$ cat src/rtl/spi_master_arbiter.sv
// Round-robin arbiter sharing one spi_master command port among NUM_REQUESTERS clients.
// Optional watchdog on stalled transfers is built when SPI_ARB_TIMEOUT_EN is defined.
module spi_master_arbiter #(
  parameter int NUM_REQUESTERS = 4,
  parameter int DATA_WIDTH     = 16,
  parameter int ADDRESS_WIDTH  = 15,
  parameter int TIMEOUT_CYCLES = 4096
) (
  input  logic                                    clock_i,
  input  logic                                    reset_i,
  input  logic [NUM_REQUESTERS-1:0]               request_valid_i,
  output logic [NUM_REQUESTERS-1:0]               request_ready_o,
  input  logic [NUM_REQUESTERS*DATA_WIDTH-1:0]    request_data_i,
  input  logic [NUM_REQUESTERS*ADDRESS_WIDTH-1:0] request_address_i,
  input  logic [NUM_REQUESTERS-1:0]               request_read_write_i,
  output logic [NUM_REQUESTERS-1:0]               response_valid_o,
  output logic [DATA_WIDTH-1:0]                   response_data_o,
  output logic                                    response_error_o,
  output logic [DATA_WIDTH-1:0]                   spi_data_o,
  output logic [ADDRESS_WIDTH-1:0]                spi_address_o,
  output logic                                    spi_read_write_o,
  output logic                                    spi_enable_o,
  input  logic                                    spi_busy_i,
  input  logic [DATA_WIDTH-1:0]                   spi_read_data_i
);

  localparam int IDX_W = (NUM_REQUESTERS > 1) ? $clog2(NUM_REQUESTERS) : 1;

  if (TIMEOUT_CYCLES < 1) begin : g_bad_timeout
    $error("TIMEOUT_CYCLES must be positive");
  end

  typedef enum logic [2:0] {
    S_IDLE,
    S_ISSUE,
    S_WAIT_BUSY,
    S_WAIT_DONE,
    S_RESPOND
  } state_t;

  state_t                    state_q;
  logic [IDX_W-1:0]          last_grant_q;
  logic [IDX_W-1:0]          grant_q;
  logic [NUM_REQUESTERS-1:0] request_ready_q;
  logic [NUM_REQUESTERS-1:0] response_valid_q;
  logic [DATA_WIDTH-1:0]     response_data_q;
  logic [DATA_WIDTH-1:0]     spi_data_q;
  logic [ADDRESS_WIDTH-1:0]  spi_address_q;
  logic                      spi_read_write_q;
  logic                      spi_enable_q;

  logic [IDX_W-1:0]          pick_idx_d;
  logic                      pick_found_d;
  logic                      tmo_hit;

  // Search starts just above the last served client so it drops to lowest priority.
  always_comb begin
    logic [IDX_W-1:0] cand;
    pick_idx_d   = '0;
    pick_found_d = 1'b0;
    cand         = '0;
    for (int k = 1; k <= NUM_REQUESTERS; k++) begin
      cand = IDX_W'((int'(last_grant_q) + k) % NUM_REQUESTERS);
      if (!pick_found_d && request_valid_i[cand]) begin
        pick_found_d = 1'b1;
        pick_idx_d   = cand;
      end
    end
  end

`ifdef SPI_ARB_TIMEOUT_EN
  localparam int TMO_W = $clog2(TIMEOUT_CYCLES + 1);
  logic [TMO_W-1:0] tmo_cnt_q;
  logic             response_error_q;
  assign tmo_hit          = (tmo_cnt_q == TMO_W'(TIMEOUT_CYCLES));
  assign response_error_o = response_error_q;
`else
  assign tmo_hit          = 1'b0;
  assign response_error_o = 1'b0;
`endif

  always_ff @(posedge clock_i or posedge reset_i) begin
    if (reset_i) begin
      state_q          <= S_IDLE;
      last_grant_q     <= IDX_W'(NUM_REQUESTERS - 1);
      grant_q          <= '0;
      request_ready_q  <= '0;
      response_valid_q <= '0;
      response_data_q  <= '0;
      spi_data_q       <= '0;
      spi_address_q    <= '0;
      spi_read_write_q <= 1'b0;
      spi_enable_q     <= 1'b0;
`ifdef SPI_ARB_TIMEOUT_EN
      tmo_cnt_q        <= '0;
      response_error_q <= 1'b0;
`endif
    end else begin
      request_ready_q  <= '0;
      response_valid_q <= '0;
      unique case (state_q)
        S_IDLE: begin
          if (pick_found_d && !spi_busy_i) begin
            grant_q          <= pick_idx_d;
            spi_data_q       <= request_data_i[pick_idx_d*DATA_WIDTH +: DATA_WIDTH];
            spi_address_q    <= request_address_i[pick_idx_d*ADDRESS_WIDTH +: ADDRESS_WIDTH];
            spi_read_write_q <= request_read_write_i[pick_idx_d];
            request_ready_q  <= NUM_REQUESTERS'(1) << pick_idx_d;
            state_q          <= S_ISSUE;
`ifdef SPI_ARB_TIMEOUT_EN
            tmo_cnt_q        <= '0;
`endif
          end
        end
        S_ISSUE: begin
          spi_enable_q <= 1'b1;
          state_q      <= S_WAIT_BUSY;
        end
        S_WAIT_BUSY, S_WAIT_DONE: begin
          if (tmo_hit) begin
            spi_enable_q     <= 1'b0;
            response_data_q  <= '0;
            response_valid_q <= NUM_REQUESTERS'(1) << grant_q;
            state_q          <= S_RESPOND;
`ifdef SPI_ARB_TIMEOUT_EN
            response_error_q <= 1'b1;
`endif
          end else if (state_q == S_WAIT_BUSY) begin
            if (spi_busy_i) begin
              spi_enable_q <= 1'b0;
              state_q      <= S_WAIT_DONE;
            end
          end else if (!spi_busy_i) begin
            response_data_q  <= spi_read_write_q ? spi_read_data_i : '0;
            response_valid_q <= NUM_REQUESTERS'(1) << grant_q;
            state_q          <= S_RESPOND;
          end
`ifdef SPI_ARB_TIMEOUT_EN
          if (!tmo_hit) tmo_cnt_q <= tmo_cnt_q + 1'b1;
`endif
        end
        S_RESPOND: begin
          last_grant_q <= grant_q;
          state_q      <= S_IDLE;
`ifdef SPI_ARB_TIMEOUT_EN
          response_error_q <= 1'b0;
`endif
        end
        default: state_q <= S_IDLE;
      endcase
    end
  end

  assign request_ready_o  = request_ready_q;
  assign response_valid_o = response_valid_q;
  assign response_data_o  = response_data_q;
  assign spi_data_o       = spi_data_q;
  assign spi_address_o    = spi_address_q;
  assign spi_read_write_o = spi_read_write_q;
  assign spi_enable_o     = spi_enable_q;

endmodule
$ cat config.mk
export PLATFORM = asap7
export DESIGN_NAME = spi_master_arbiter
export DESIGN_NICKNAME = d
export VERILOG_FILES = /design/src/rtl/spi_master_arbiter.sv
export SDC_FILE = /design/constraint.sdc
export NUM_CORES = 1
export LEC_CHECK = 0
export BUFFER_PORTS_ARGS = -buffer_cell BUFx3_ASAP7_75t_R
export CORE_AREA = 1 1 14 14.2
export CORNER = TC
export DETAILED_ROUTE_END_ITERATION = 10
export DIE_AREA = 0 0 15 15.2
export PLACE_DENSITY_LB_ADDON = 0.08
export REMOVE_ABC_BUFFERS = 1
export SLEW_MARGIN = 5
export SYNTH_ARGS = -nofsm -noshare
export SYNTH_HDL_FRONTEND = slang
export SYNTH_SLANG_ARGS = --single-unit
$ cat constraint.sdc
# times in ps, capacitances in fF
create_clock -name clock_i -period 379 [get_ports clock_i]
set_input_delay 37.9 -clock clock_i [delete_from_list [all_inputs] [get_ports clock_i]]
set_output_delay 37.9 -clock clock_i [all_outputs]
set_load 1 [all_outputs]
# After elaboration in Yosys (flattened, before gate mapping)

Index checks and enable logic that the tools add are counted.

Logic and storage cells: 82
Output and inout port bits: 58
Register bits: 64
Bits of input ports: 151

Shifts and indexed selects: 4
Equality and inequality tests: 9
Reductions and logical operators: 15
Bitwise operators: 2
Muxes and demuxes: 32
Add/sub/neg operators: 4
Multiply operators: 1
Magnitude comparators: 5

Operators with widths:

| operator            | number |
|---|---|
| $shiftx 64x7->16    | 1 |
| $shiftx 60x7->15    | 1 |
| $mux 4              | 5 |
| $mux 16             | 1 |
| $lt 2x3->1 const B  | 5 |
| $mux 3              | 4 |
| $mux 1              | 11 |
| $bmux 1 s2          | 5 |
| $pmux 3 s3          | 1 |
| $reduce_and 3->1    | 3 |
| $mux 2              | 4 |
| $shl 1x2->4 const A | 2 |
| $eq 3x2->1 const B  | 2 |
| $mul 2x4->6 const B | 1 |
| $ne 2x2->1 const B  | 3 |
| $ne 3x3->1 const B  | 2 |
| $add 2x1->2 const B | 2 |
| $add 2x2->2 const B | 2 |
| $logic_and 1x1->1   | 4 |
| $logic_not 1->1     | 4 |
| $eq 3x1->1 const B  | 1 |
| $eq 3x3->1 const B  | 1 |
| $logic_not 3->1     | 1 |
| $not 1->1           | 2 |
| other kinds (4)     | 4 |

# Logic depth before layout (Yosys ltp)

Gate-level depths: netlist (run 1).

Depth after elaboration: 16
Gate-level depth with buffers: 9
Mapped depth without buffers: 6

# Worst setup path after synthesis (run 1)

No wires, ideal clock.

Kind: reg-to-reg
From: reg last_grant_q[1]
To: reg spi_address_q[10] (netlist: spi_address_o[10])
Period minus slack after synthesis: 297.3 ps
Path buffers: 2
Required time: 360.2 ps
Setup time: 18.8 ps
Stages on the path, launching flop included: 9
Arrival: 278.5 ps
Path slack: 81.7 ps
Cells stage by stage: DFFASRHQNx1 -> AND2x4 -> AO21x1 -> AO221x1 -> BUFx6f -> NOR2x2 -> BUFx2 -> AO221x1 -> OA22x2

Cells in the longest elaborated chain, start to end: 15
Elaborated cells between the ends (all ways): 30
Classes of those cells: add/sub: 4; mul: 1; shift: 1; mux: 16; reduce/logical: 8

RTL lines:

| element                                                     | line     | RTL |
|---|---|---|
| start, declared                                             | 42       | `logic [IDX_W-1:0] last_grant_q;` |
| start signal, assigned                                      | 85       | `last_grant_q <= IDX_W'(NUM_REQUESTERS - 1);` |
| start signal, assigned                                      | 143      | `last_grant_q <= grant_q;` |
| $add 2x1->2                                                 | 63       | `cand = IDX_W'((int'(last_grant_q) + k) % NUM_REQUESTERS);` |
| $bmux 1 s2                                                  | 64       | `if (!pick_found_d && request_valid_i[cand]) begin` |
| $mux 1 (implied by the code)                                | 64       |  |
| $mux 1                                                      | 64       |  |
| $logic_not 1->1                                             | 64       |  |
| $logic_and 1x1->1                                           | 64       |  |
| $mux 1                                                      | 64       |  |
| $logic_not 1->1                                             | 64       |  |
| $logic_and 1x1->1                                           | 64       |  |
| $mux 1                                                      | 64       |  |
| $logic_not 1->1                                             | 64       |  |
| $logic_and 1x1->1                                           | 64       |  |
| $mux 2 / $mux 1 (equally long branches)                     | 64       |  |
| $mul 2x4->6 / $logic_and 1x1->1 (equally long branches)     | 106, 103 |  |
| $shiftx 60x7->15 / $reduce_and 2->1 (equally long branches) | -        |  |
| end signal, assigned                                        | 106      | `spi_address_q <= request_address_i[pick_idx_d*ADDRESS_WIDTH +: ADDRESS_WIDTH];` |
| end, declared                                               | 48       | `logic [ADDRESS_WIDTH-1:0] spi_address_q;` |

Parallel ways exist; a longest one is shown, timed or not. The select of a mux whose other input is x is not followed.
A chain may end at the register's enable or synchronous reset.

# Worst setup path after layout (run 1)

From: reg last_grant_q[0]
To: reg spi_data_q[8] (netlist: spi_data_o[8])

Cells in the longest elaborated chain, start to end: 15
Elaborated cells between the ends (all ways): 29
Classes of those cells: add/sub: 4; shift: 1; mux: 16; reduce/logical: 8

RTL lines:

| element                                              | line | RTL |
|---|---|---|
| branches (longest 15 deep; another with $add 2x1->2) | -    |  |
| end signal, assigned                                 | 105  | `spi_data_q <= request_data_i[pick_idx_d*DATA_WIDTH +: DATA_WIDTH];` |
| end, declared                                        | 47   | `logic [DATA_WIDTH-1:0] spi_data_q;` |

Parallel ways; which one is timed is not known. The select of a mux whose other input is x is not followed.

==> flow_summary_export.csv, run 1 <==
group,metric,value,unit
outcome,status,"completed",
logic_synthesis,syn_area,56.57,um^2
route,final_antenna_net_count,0,
pwr,sw_frac_of_total,0.3593,
die,die_w,15,um
route,post-route-drc-count,0,
clock_tree,ctsRootBufferMaster,"BUFx4",
worst_setup_path,worstPathArrival,390,ps
sta,report.final.setup_viol,0,
logic_synthesis,ys_ff_latch,64,
placement,dp_hpwl,1.305,mm
route,vias,5062,
worst_setup_path,worst_setup_path_end_kind,"flip-flop",
pwr,p_seq_frac,0.309,
logic_synthesis,seq_area_frac_synth,0.4289,
clock_tree,clock_sinks,64,
sta,slew_viol_final,0,
die,io_pins,209,
finish,area_growth,43.53,%
hold_path,min_from,"spi_read_data_i[10]",
clock_tree,cts_tree,"built",
pwr,max-vdd-ir-drop,0.002902,V
clock_tree,cts-htree-levels,3,
route,wl,1.712,mm
pwr,leakage,0.06176,uW
sta,setup-tns-final,0,ps
finish,fin_nets,830,
finish,final_common_cell,"BUFx3",
worst_setup_path,ff2ff_path_depth,6,
sta,clock_skew,4.162,ps
sta,period_share,0.9104,
finish,final_cell_mix,"BUFx3, INVx1, DFFASRHQNx1, TIEHIx1, AND2x2",
logic_synthesis,syn-instance-count,412,
die,die_h,15.20,um
sta,min_period,345.0,ps
hold_path,hp-class,"in -> reg",
finish,num_antenna_cells,0,
die,die_area,228.0,um^2
pwr,power_density,13910,nW/um^2
route,drtIter0Drc,100,
placement,io_buffers,207,
clock_tree,cts_buffer_depth,2,
pwr,p_switching,405.7,uW
logic_synthesis,synth_flop_cell,"DFFASRHQNx1",
worst_setup_path,start_kind,"flip-flop",
global_route,grt_max_degree,42,
pwr,power,1129,uW
sta,hold_viol,0,
worst_setup_path,crit_type,"reg -> reg",
global_route,grt_pass1_wl,2.580,mm
hold_path,min_path_cells,3,
route,firstDrtPassIters,4,
die,rows,48,
global_route,grt_pass1_vias,4907,
hold_path,min_to,"response_data_o[10]",
clock_tree,cts_buffers,9,
die,core_region_area,168.0,um^2
worst_setup_path,crit_fanout,22,
logic_synthesis,synth_area_per_cell,0.1373,um^2
worst_setup_path,r2r_end,"spi_data_o[8]",
global_route,groute.usage.overall,0.09048,
worst_setup_path,regToRegStartpoint,"last_grant_q[0]",
logic_synthesis,synth.distinct_cells,26,
run,cap_violations,0,
pwr,power_frac_comb,0.550,
pwr,p_int,723.3,uW
sta,fmax,2.898,GHz
clock_tree,clk_latency,63,ps
route,wl_per_cell,2.195,um
sta,slew_headroom,0.3670,
global_route,grt-ovfl-total,0,
finish,drive_gt1_frac,0.5234,
clock_tree,path_clk_slew,23,ps
die,start_util,0.3368,
logic_synthesis,async_flop_share,1.000,
route,vias_per_cell,6.490,
pwr,p_clk_frac,0.141,
worst_setup_path,required,424,ps
sta,grt_setup_unrepaired,"no",
sta,worst_pin_slew,202.6,ps
worst_setup_path,reg2reg_slack,34,ps
logic_synthesis,ys_warn_count,1,
placement,gp_congestion,0.5716,
==> how the worst max path moves through the flow <==
stage | startpoint | to | slack, ps | cells past startpoint
detailed placement | last_grant_q[0] | spi_address_o[10] | 43 | 6
finish | last_grant_q[0] | spi_data_o[8] | 34 | 6
CTS | last_grant_q[0] | spi_address_o[10] | 37 | 6
global route | last_grant_q[0] | spi_data_o[10] | 24 | 6
global placement | last_grant_q[0] | spi_data_o[7] | 46 | 6
floorplan | last_grant_q[1] | spi_address_o[0] | -58 | 6
==> critical path, cell delays in order, from the launching register on <==
cell and delay, ps:
DFFASRHQNx1 83, AND2x2 30, OA31x2 28, OAI21x1 47
NOR2x2 62, AO221x1 44, OA22x2 22
==> routing by layer <==
layer | track usage | routed length, um | vias to the layer above
M7 | 0 | 0 | -
M6 | 0 | 0 | 0
M5 | 0.05616 | 173 | 0
M4 | 0.03435 | 168 | 152
M3 | 0.1741 | 778 | 367
M2 | 0.1822 | 593 | 2672
M1 | - | - | 1871
==> area by class of cell <==
| cell class | count | area [um^2] |
|---|---|---|
| clock buffer | 13 | 1.648 |
| clock inverter | 3 | 0.2624 |
| fill | 966 | 86.77 |
| inverter | 69 | 3.047 |
| multi-input combinational | 245 | 26.58 |
| sequential | 64 | 24.26 |
| tap | 96 | 2.799 |
| tie | 65 | 2.843 |
| timing repair buffer | 225 | 19.76 |
==> what timing repair did <==
action                    4_1_cts  5_1_grt
gates resized for setup         0        0
setup buffers                   0        0
hold endpoints to repair        1        6
hold buffers                    1        6
==> logic make-up after synthesis <==
logic type,Yosys count,synth area share
AOI/OAI and AO/OA,130,0.2874
buffers and inverters,101,0.1000
DFF,64,0.4289
other,2,0.001546
and+or+nand+nor,115,0.1822
==> metrics by stage <==
stage                       util  hold slack (ps)  cells  setup WS (ps)  area, um^2
final                     0.4834            4.119    780          33.96       81.20
after global routing      0.4834           0.1298    780          23.57       81.20
after CTS                 0.4808            1.147    774          37.35       80.76
after detailed placement  0.4690            64.11    757          42.80       78.78
after global placement    0.4690            63.98    757          45.98       78.78
after floorplan                -            39.53    443         -58.03       56.70
==> power groups by stage <==
stage,Clock (uW),Combinational [uW],Sequential (uW)
2_1_floorplan,0,404,353
3_3_place_gp,0,620,354
3_5_place_dp,0,624,354
4_1_cts,163,626,349
5_1_grt,170,654,353
6_report,159,621,348
==> cells in the mapped netlist (3+ instances only) <==
cell type / n / area (um^2)
AND2x2: 49 / 4.287
OAI21x1: 3 / 0.3499
AO21x1: 20 / 1.750
INVx1: 68 / 2.974
BUFx2: 24 / 1.750
BUFx6f: 3 / 0.4374
AOI21x1: 12 / 1.400
OA21x2: 26 / 2.654
OA22x2: 32 / 4.666
AND3x1: 28 / 2.449
OR3x1: 4 / 0.3499
NAND2x1: 25 / 2.187
DFFASRHQNx1: 64 / 24.26
AO221x1: 33 / 4.811
BUFx3: 5 / 0.4374
==> sequential cells by signal, summed over array words and instances (netlist names) <==
| signal | count |
|---|---|
| response_data_o | 16 |
| spi_data_o | 16 |
| spi_address_o | 15 |
| request_ready_o | 4 |
| response_valid_o | 4 |
| state_q | 3 |
| grant_q | 2 |
| last_grant_q | 2 |
| spi_enable_o | 1 |
| spi_read_write_o | 1 |
Note: power is estimated with default switching activity, not from simulation.
==> inputs of run 2 (changes only) <==
==> constraint.sdc (replaced) <==
# times in ps, capacitances in fF
create_clock -name clock_i -period 379 [get_ports clock_i]
set_input_delay 18.95 -clock clock_i [delete_from_list [all_inputs] [get_ports clock_i]]
set_output_delay 18.95 -clock clock_i [all_outputs]
set_load 1 [all_outputs]
==> flow_summary_export.csv, run 2 (synthesis results as in run 1) <==
group,metric,value,unit
worst_setup_path,worstPathBufferInverterCount,1,
route,vias,5463,
route,post-route-drc-count,0,
worst_setup_path,regToRegStartpoint,"last_grant_q[0]",
sta,worst_pin_slew,175.9,ps
clock_tree,cts_resized,0,
run,cap_violations,0,
clock_tree,cts_tree,"built",
finish,final_common_cell,"BUFx3",
die,core_region_area,168.0,um^2
finish,multi_input_area,26.58,um^2
pwr,p_clk_frac,0.136,
sta,slew_headroom,0.4504,
worst_setup_path,r2r_end,"spi_address_o[10]",
die,die_w,15,um
sta,layout_setup_ws,19.84,ps
global_route,groute.usage.overall,0.09270,
global_route,grt_pass1_vias,5441,
pwr,power_density,13360,nW/um^2
worst_setup_path,path_cells,"AND2x2 -> OA31x2 -> OAI21x1 -> NOR2x2 -> AO221x1 -> BUFx2 -> OA22x2",
clock_tree,clock_sinks,64,
pwr,power_frac_comb,0.567,
hold_path,min_from,"request_address_i[11]",
clock_tree,cts_buffers,9,
clock_tree,ctsRootBufferMaster,"BUFx4",
worst_setup_path,ff2ff_path_depth,7,
finish,fillCellCount,940,
worst_setup_path,crit_fanout,22,
clock_tree,cts-htree-levels,3,
finish,drive_gt1_frac,0.5815,
outcome,status,"completed",
placement,gp_congestion,0.5691,
worst_setup_path,crit_end,"spi_address_o[10]",
worst_setup_path,slowest_stage,"DFFASRHQNx1",
worst_setup_path,reg2reg_slack,20,ps
worst_setup_path,worstSetupPathDepth,7,
sta,min_period,359.2,ps
die,io_pins,209,
route,firstDrtPassIters,4,
worst_setup_path,crit_type,"reg -> reg",
finish,final_cell_mix,"BUFx3, BUFx2, INVx1",
clock_tree,clk_latency,63,ps
die,rows,48,
finish,fin_nets,925,
clock_tree,path_clk_slew,23,ps
sta,fmax,2.784,GHz
sta,slew_viol_final,0,
pwr,power,1178,uW
route,wl_per_cell,2.000,um
global_route,grt_max_degree,36,
placement,io_buffers,207,
clock_tree,cts_buffer_depth,2,
finish,ff_latch_area,24.26,um^2
worst_setup_path,required,425,ps
pwr,max-vdd-ir-drop,0.002544,V
route,final_antenna_net_count,0,
route,drtIter0Drc,127,
sta,clock_skew,4.026,ps
pwr,leakage,0.06910,uW
worst_setup_path,critPathLaunch,"last_grant_q[0]",
sta,grt_setup_unrepaired,"no",
finish,area_growth,55.85,%
pwr,p_seq_frac,0.296,
pwr,sw_frac_of_total,0.3555,
sta,hold_viol,0,
placement,dp_hpwl,1.281,mm
global_route,grt_pass1_wl,2.661,mm
worst_setup_path,worstPathArrival,405,ps
die,die_h,15.20,um
finish,num_antenna_cells,0,
route,wl,1.750,mm
pwr,p_int,759.0,uW
pwr,p_switching,418.7,uW
sta,report.final.setup_viol,0,
worst_setup_path,cp_top_family,"compound AO/OA/AOI/OAI gates",
route,vias_per_cell,6.243,
worst_setup_path,max_stage_delay,85,ps
die,start_util,0.3368,
global_route,grt-ovfl-total,0,
worst_setup_path,worst_setup_path_end_kind,"flip-flop",
worst_setup_path,start_kind,"flip-flop",
sta,period_share,0.9477,
placement,place_ws,44.68,ps
hold_path,hp-class,"in -> reg",
die,die_area,228.0,um^2
[run 2: worst min-delay path by stage]
stage                               end  slack [ps]  depth (start not counted)
global route        response_data_o[13]      0.0007                          4
global placement     request_ready_o[3]          44                          2
floorplan            request_ready_o[3]          21                          1
detailed placement   request_ready_o[3]          45                          2
CTS                       spi_data_o[1]        0.01                          3
finish                spi_address_o[11]           3                          3
[run 2: cell type report]
cell class / count / share of cell area
Clock buffer: 13 / 0.01869
Sequential cell: 64 / 0.2752
Timing Repair Buffer: 320 / 0.3031
Inverter: 69 / 0.03456
Tie cell: 65 / 0.03225
Tap cell: 96 / 0.03175
Multi-Input combinational cell: 245 / 0.3015
Clock inverter: 3 / 0.002977
[run 2: worst min-delay path, cell delays in order]
cell,delay [ps]
BUFx3,15
AO221x1,25
OA22x2,24
[run 2: power by group through the flow]
stage / Clock [uW] / Sequential (uW) / Combinational [uW]
after floorplan: 0 / 353 / 404
after global placement: 0 / 354 / 619
after detailed placement: 0 / 355 / 622
after CTS: 163 / 349 / 665
after global routing: 171 / 353 / 702
final: 161 / 349 / 668
[run 2: routing by layer]
layer | wire length, um | track usage | part of all wire | up-vias
M2 | 602 | 0.1854 | 0.34 | 2887
M7 | 0 | 0 | 0 | -
M6 | 0 | 0 | 0 | 0
M1 | - | - | - | 2061
M5 | 170 | 0.05417 | 0.097 | 0
M3 | 824 | 0.1861 | 0.47 | 365
M4 | 153 | 0.02989 | 0.087 | 150
[run 2: stage by stage]
stage,utilization,hold WS [ps],std cells,TNS [ps],instance area (um^2)
3_5_place_dp,0.4688,44.90,756,0,78.75
4_1_cts,0.5145,0.01311,851,0,86.42
3_3_place_gp,0.4688,44.45,756,0,78.75
5_1_grt,0.5249,0.0006731,875,0,88.17
6_report,0.5249,3.417,875,0,88.17
2_1_floorplan,-,20.58,443,-1405,56.70
[run 2: what timing repair did]
item                                   in CTS  in global routing
setup buffers                               0                  0
hold buffers                               79                 24
endpoints found under the hold margin      83                 22
==> inputs of run 3 (changes only) <==
- PLACE_DENSITY: not set -> 0.57
- PLACE_DENSITY_LB_ADDON: 0.08 -> not set
- clock period: 379 -> 408 ps (I/O delays scaled with it)
==> flow_summary_export.csv, run 3 (synthesis results as in run 1) <==
group,metric,value,unit
die,die_area,228.0,um^2
pwr,p_switching,377.3,uW
route,route.m4.wl,165,um
finish,drive_gt1_frac,0.5546,
finish,ff_latch_area,24.26,um^2
route,top_layer_used,"M5",
worst_setup_path,crit_fanout,18,
placement,place_inst,755,
sta,hold_viol,0,
finish,area_growth,49.54,%
pwr,p_clk_frac,0.139,
sta,grt_setup_unrepaired,"no",
sta,clock_skew,4.201,ps
die,io_pins,209,
route,final_antenna_net_count,0,
pwr,power_density,12600,nW/um^2
die,start_util,0.3368,
sta,layout_setup_ws,52.00,ps
placement,place_ws,68.02,ps
global_route,grt_max_degree,40,
die,die_h,15.20,um
sta,worst_pin_slew,180.5,ps
pwr,leakage,0.06485,uW
clock_tree,clock_sinks,64,
sta,whs,3.314,ps
die,core_region_area,168.0,um^2
clock_tree,cts_setup_buffers,0,
clock_tree,ctsRootBufferMaster,"BUFx4",
pwr,p_int,688.1,uW
clock_tree,cts-htree-levels,3,
finish,final_cell_mix,"BUFx3, INVx1, DFFASRHQNx1, TIEHIx1, BUFx2",
finish,num_antenna_cells,0,
sta,min_period,356.0,ps
clock_tree,cts_tree,"built",
pwr,p_seq_frac,0.306,
finish,final_util,0.5036,
route,m2_length,575,um
placement,io_buffers,207,
route,vias_per_cell,6.303,
clock_tree,ctsHoldBuffers,28,
worst_setup_path,reg2reg_slack,52,ps
route,vias,5219,
outcome,status,"completed",
global_route,grt-ovfl-total,0,
finish,fin_nets,878,
die,rows,48,
global_route,grt_pass1_vias,5078,
route,firstDrtPassIters,4,
route,wl,1.713,mm
clock_tree,cts_buffers,9,
clock_tree,path_clk_slew,20,ps
route,post-route-drc-count,0,
sta,slew_viol_final,0,
worst_setup_path,worst_setup_path_end_kind,"flip-flop",
clock_tree,clk_latency,63,ps
finish,final_common_cell,"BUFx3",
pwr,power_frac_comb,0.556,
sta,report.final.setup_viol,0,
pwr,max-vdd-ir-drop,0.002446,V
global_route,groute.usage.overall,0.08967,
sta,slew_headroom,0.4358,
pwr,sw_frac_of_total,0.3541,
worst_setup_path,crit_type,"reg -> reg",
route,m3WireLength,789,um
route,drtIter0Drc,112,
worst_setup_path,start_kind,"flip-flop",
clock_tree,cts_resized,0,
sta,fmax,2.809,GHz
finish,fillCellCount,903,
pwr,power,1066,uW
hold_path,hp-class,"in -> reg",
run,cap_violations,0,
global_route,grt_pass1_wl,2.554,mm
finish,finalNonFillerCells,828,
placement,dp_hpwl,1.298,mm
worst_setup_path,required,465,ps
worst_setup_path,worstPathArrival,413,ps
die,die_w,15,um
sta,period_share,0.8725,
finish,multi_input_area,26.58,um^2
route,wl_per_cell,2.069,um
placement,gp_congestion,0.5724,
clock_tree,cts_buffer_depth,2,
run 3: cell count changes in the layout (fill, tap and decap cells not counted), sizes merged:
cell  before  now
INV       72   70
BUF      333  288
run 3: metrics by stage:
step	cell area, um^2	TNS (ps)
after CTS	82.48	0
after detailed placement	78.54	0
final	84.59	0
after floorplan	56.70	-609.7
after global placement	78.54	0
after global routing	84.59	0
run 3: final cells by class:
type / count / area share
Multi-Input combinational cell: 245 / 0.3142
Sequential cell: 64 / 0.2868
Timing Repair Buffer: 273 / 0.2739
Inverter: 69 / 0.03602
Tie cell: 65 / 0.03361
Tap cell: 96 / 0.03309
Clock buffer: 15 / 0.02154
Clock inverter: 1 / 0.0008618
run 3: metal layers:
| metal | vias up | track usage |
|---|---|---|
| M7 | - | 0 |
| M6 | 0 | 0 |
| M5 | 0 | 0.06105 |
| M4 | 157 | 0.03401 |
| M3 | 364 | 0.1710 |
| M2 | 2731 | 0.1778 |
| M1 | 1967 | - |
run 3: power by group through the flow:
stage	registers (uW)	clock network, uW	logic, uW
3_5_place_dp	332	0	572
2_1_floorplan	328	0	375
5_1_grt	330	157	621
6_report	326	148	592
3_3_place_gp	331	0	570
4_1_cts	326	150	581
run 3: worst max-delay path: stages (launching register included):
cell and delay, ps:
DFFASRHQNx1 88, AND2x4 34, AO21x1 21, AO221x2 47, BUFx3 43, AND2x4 38
AO221x1 33, OA22x2 26, BUFx2 19
run 3: worst paths after layout:
path,from,to,depth (start not counted)
worst max-delay path,last_grant_q[1],spi_read_write_o,8
worst min-delay path,request_data_i[0],spi_data_o[0],4
worst max register to register,last_grant_q[1],spi_read_write_o,8
worst min register to register,grant_q[0],last_grant_q[0],1
max in group asynchronous,reset_i,spi_address_o[12],4
min in group asynchronous,reset_i,response_data_o[14],3
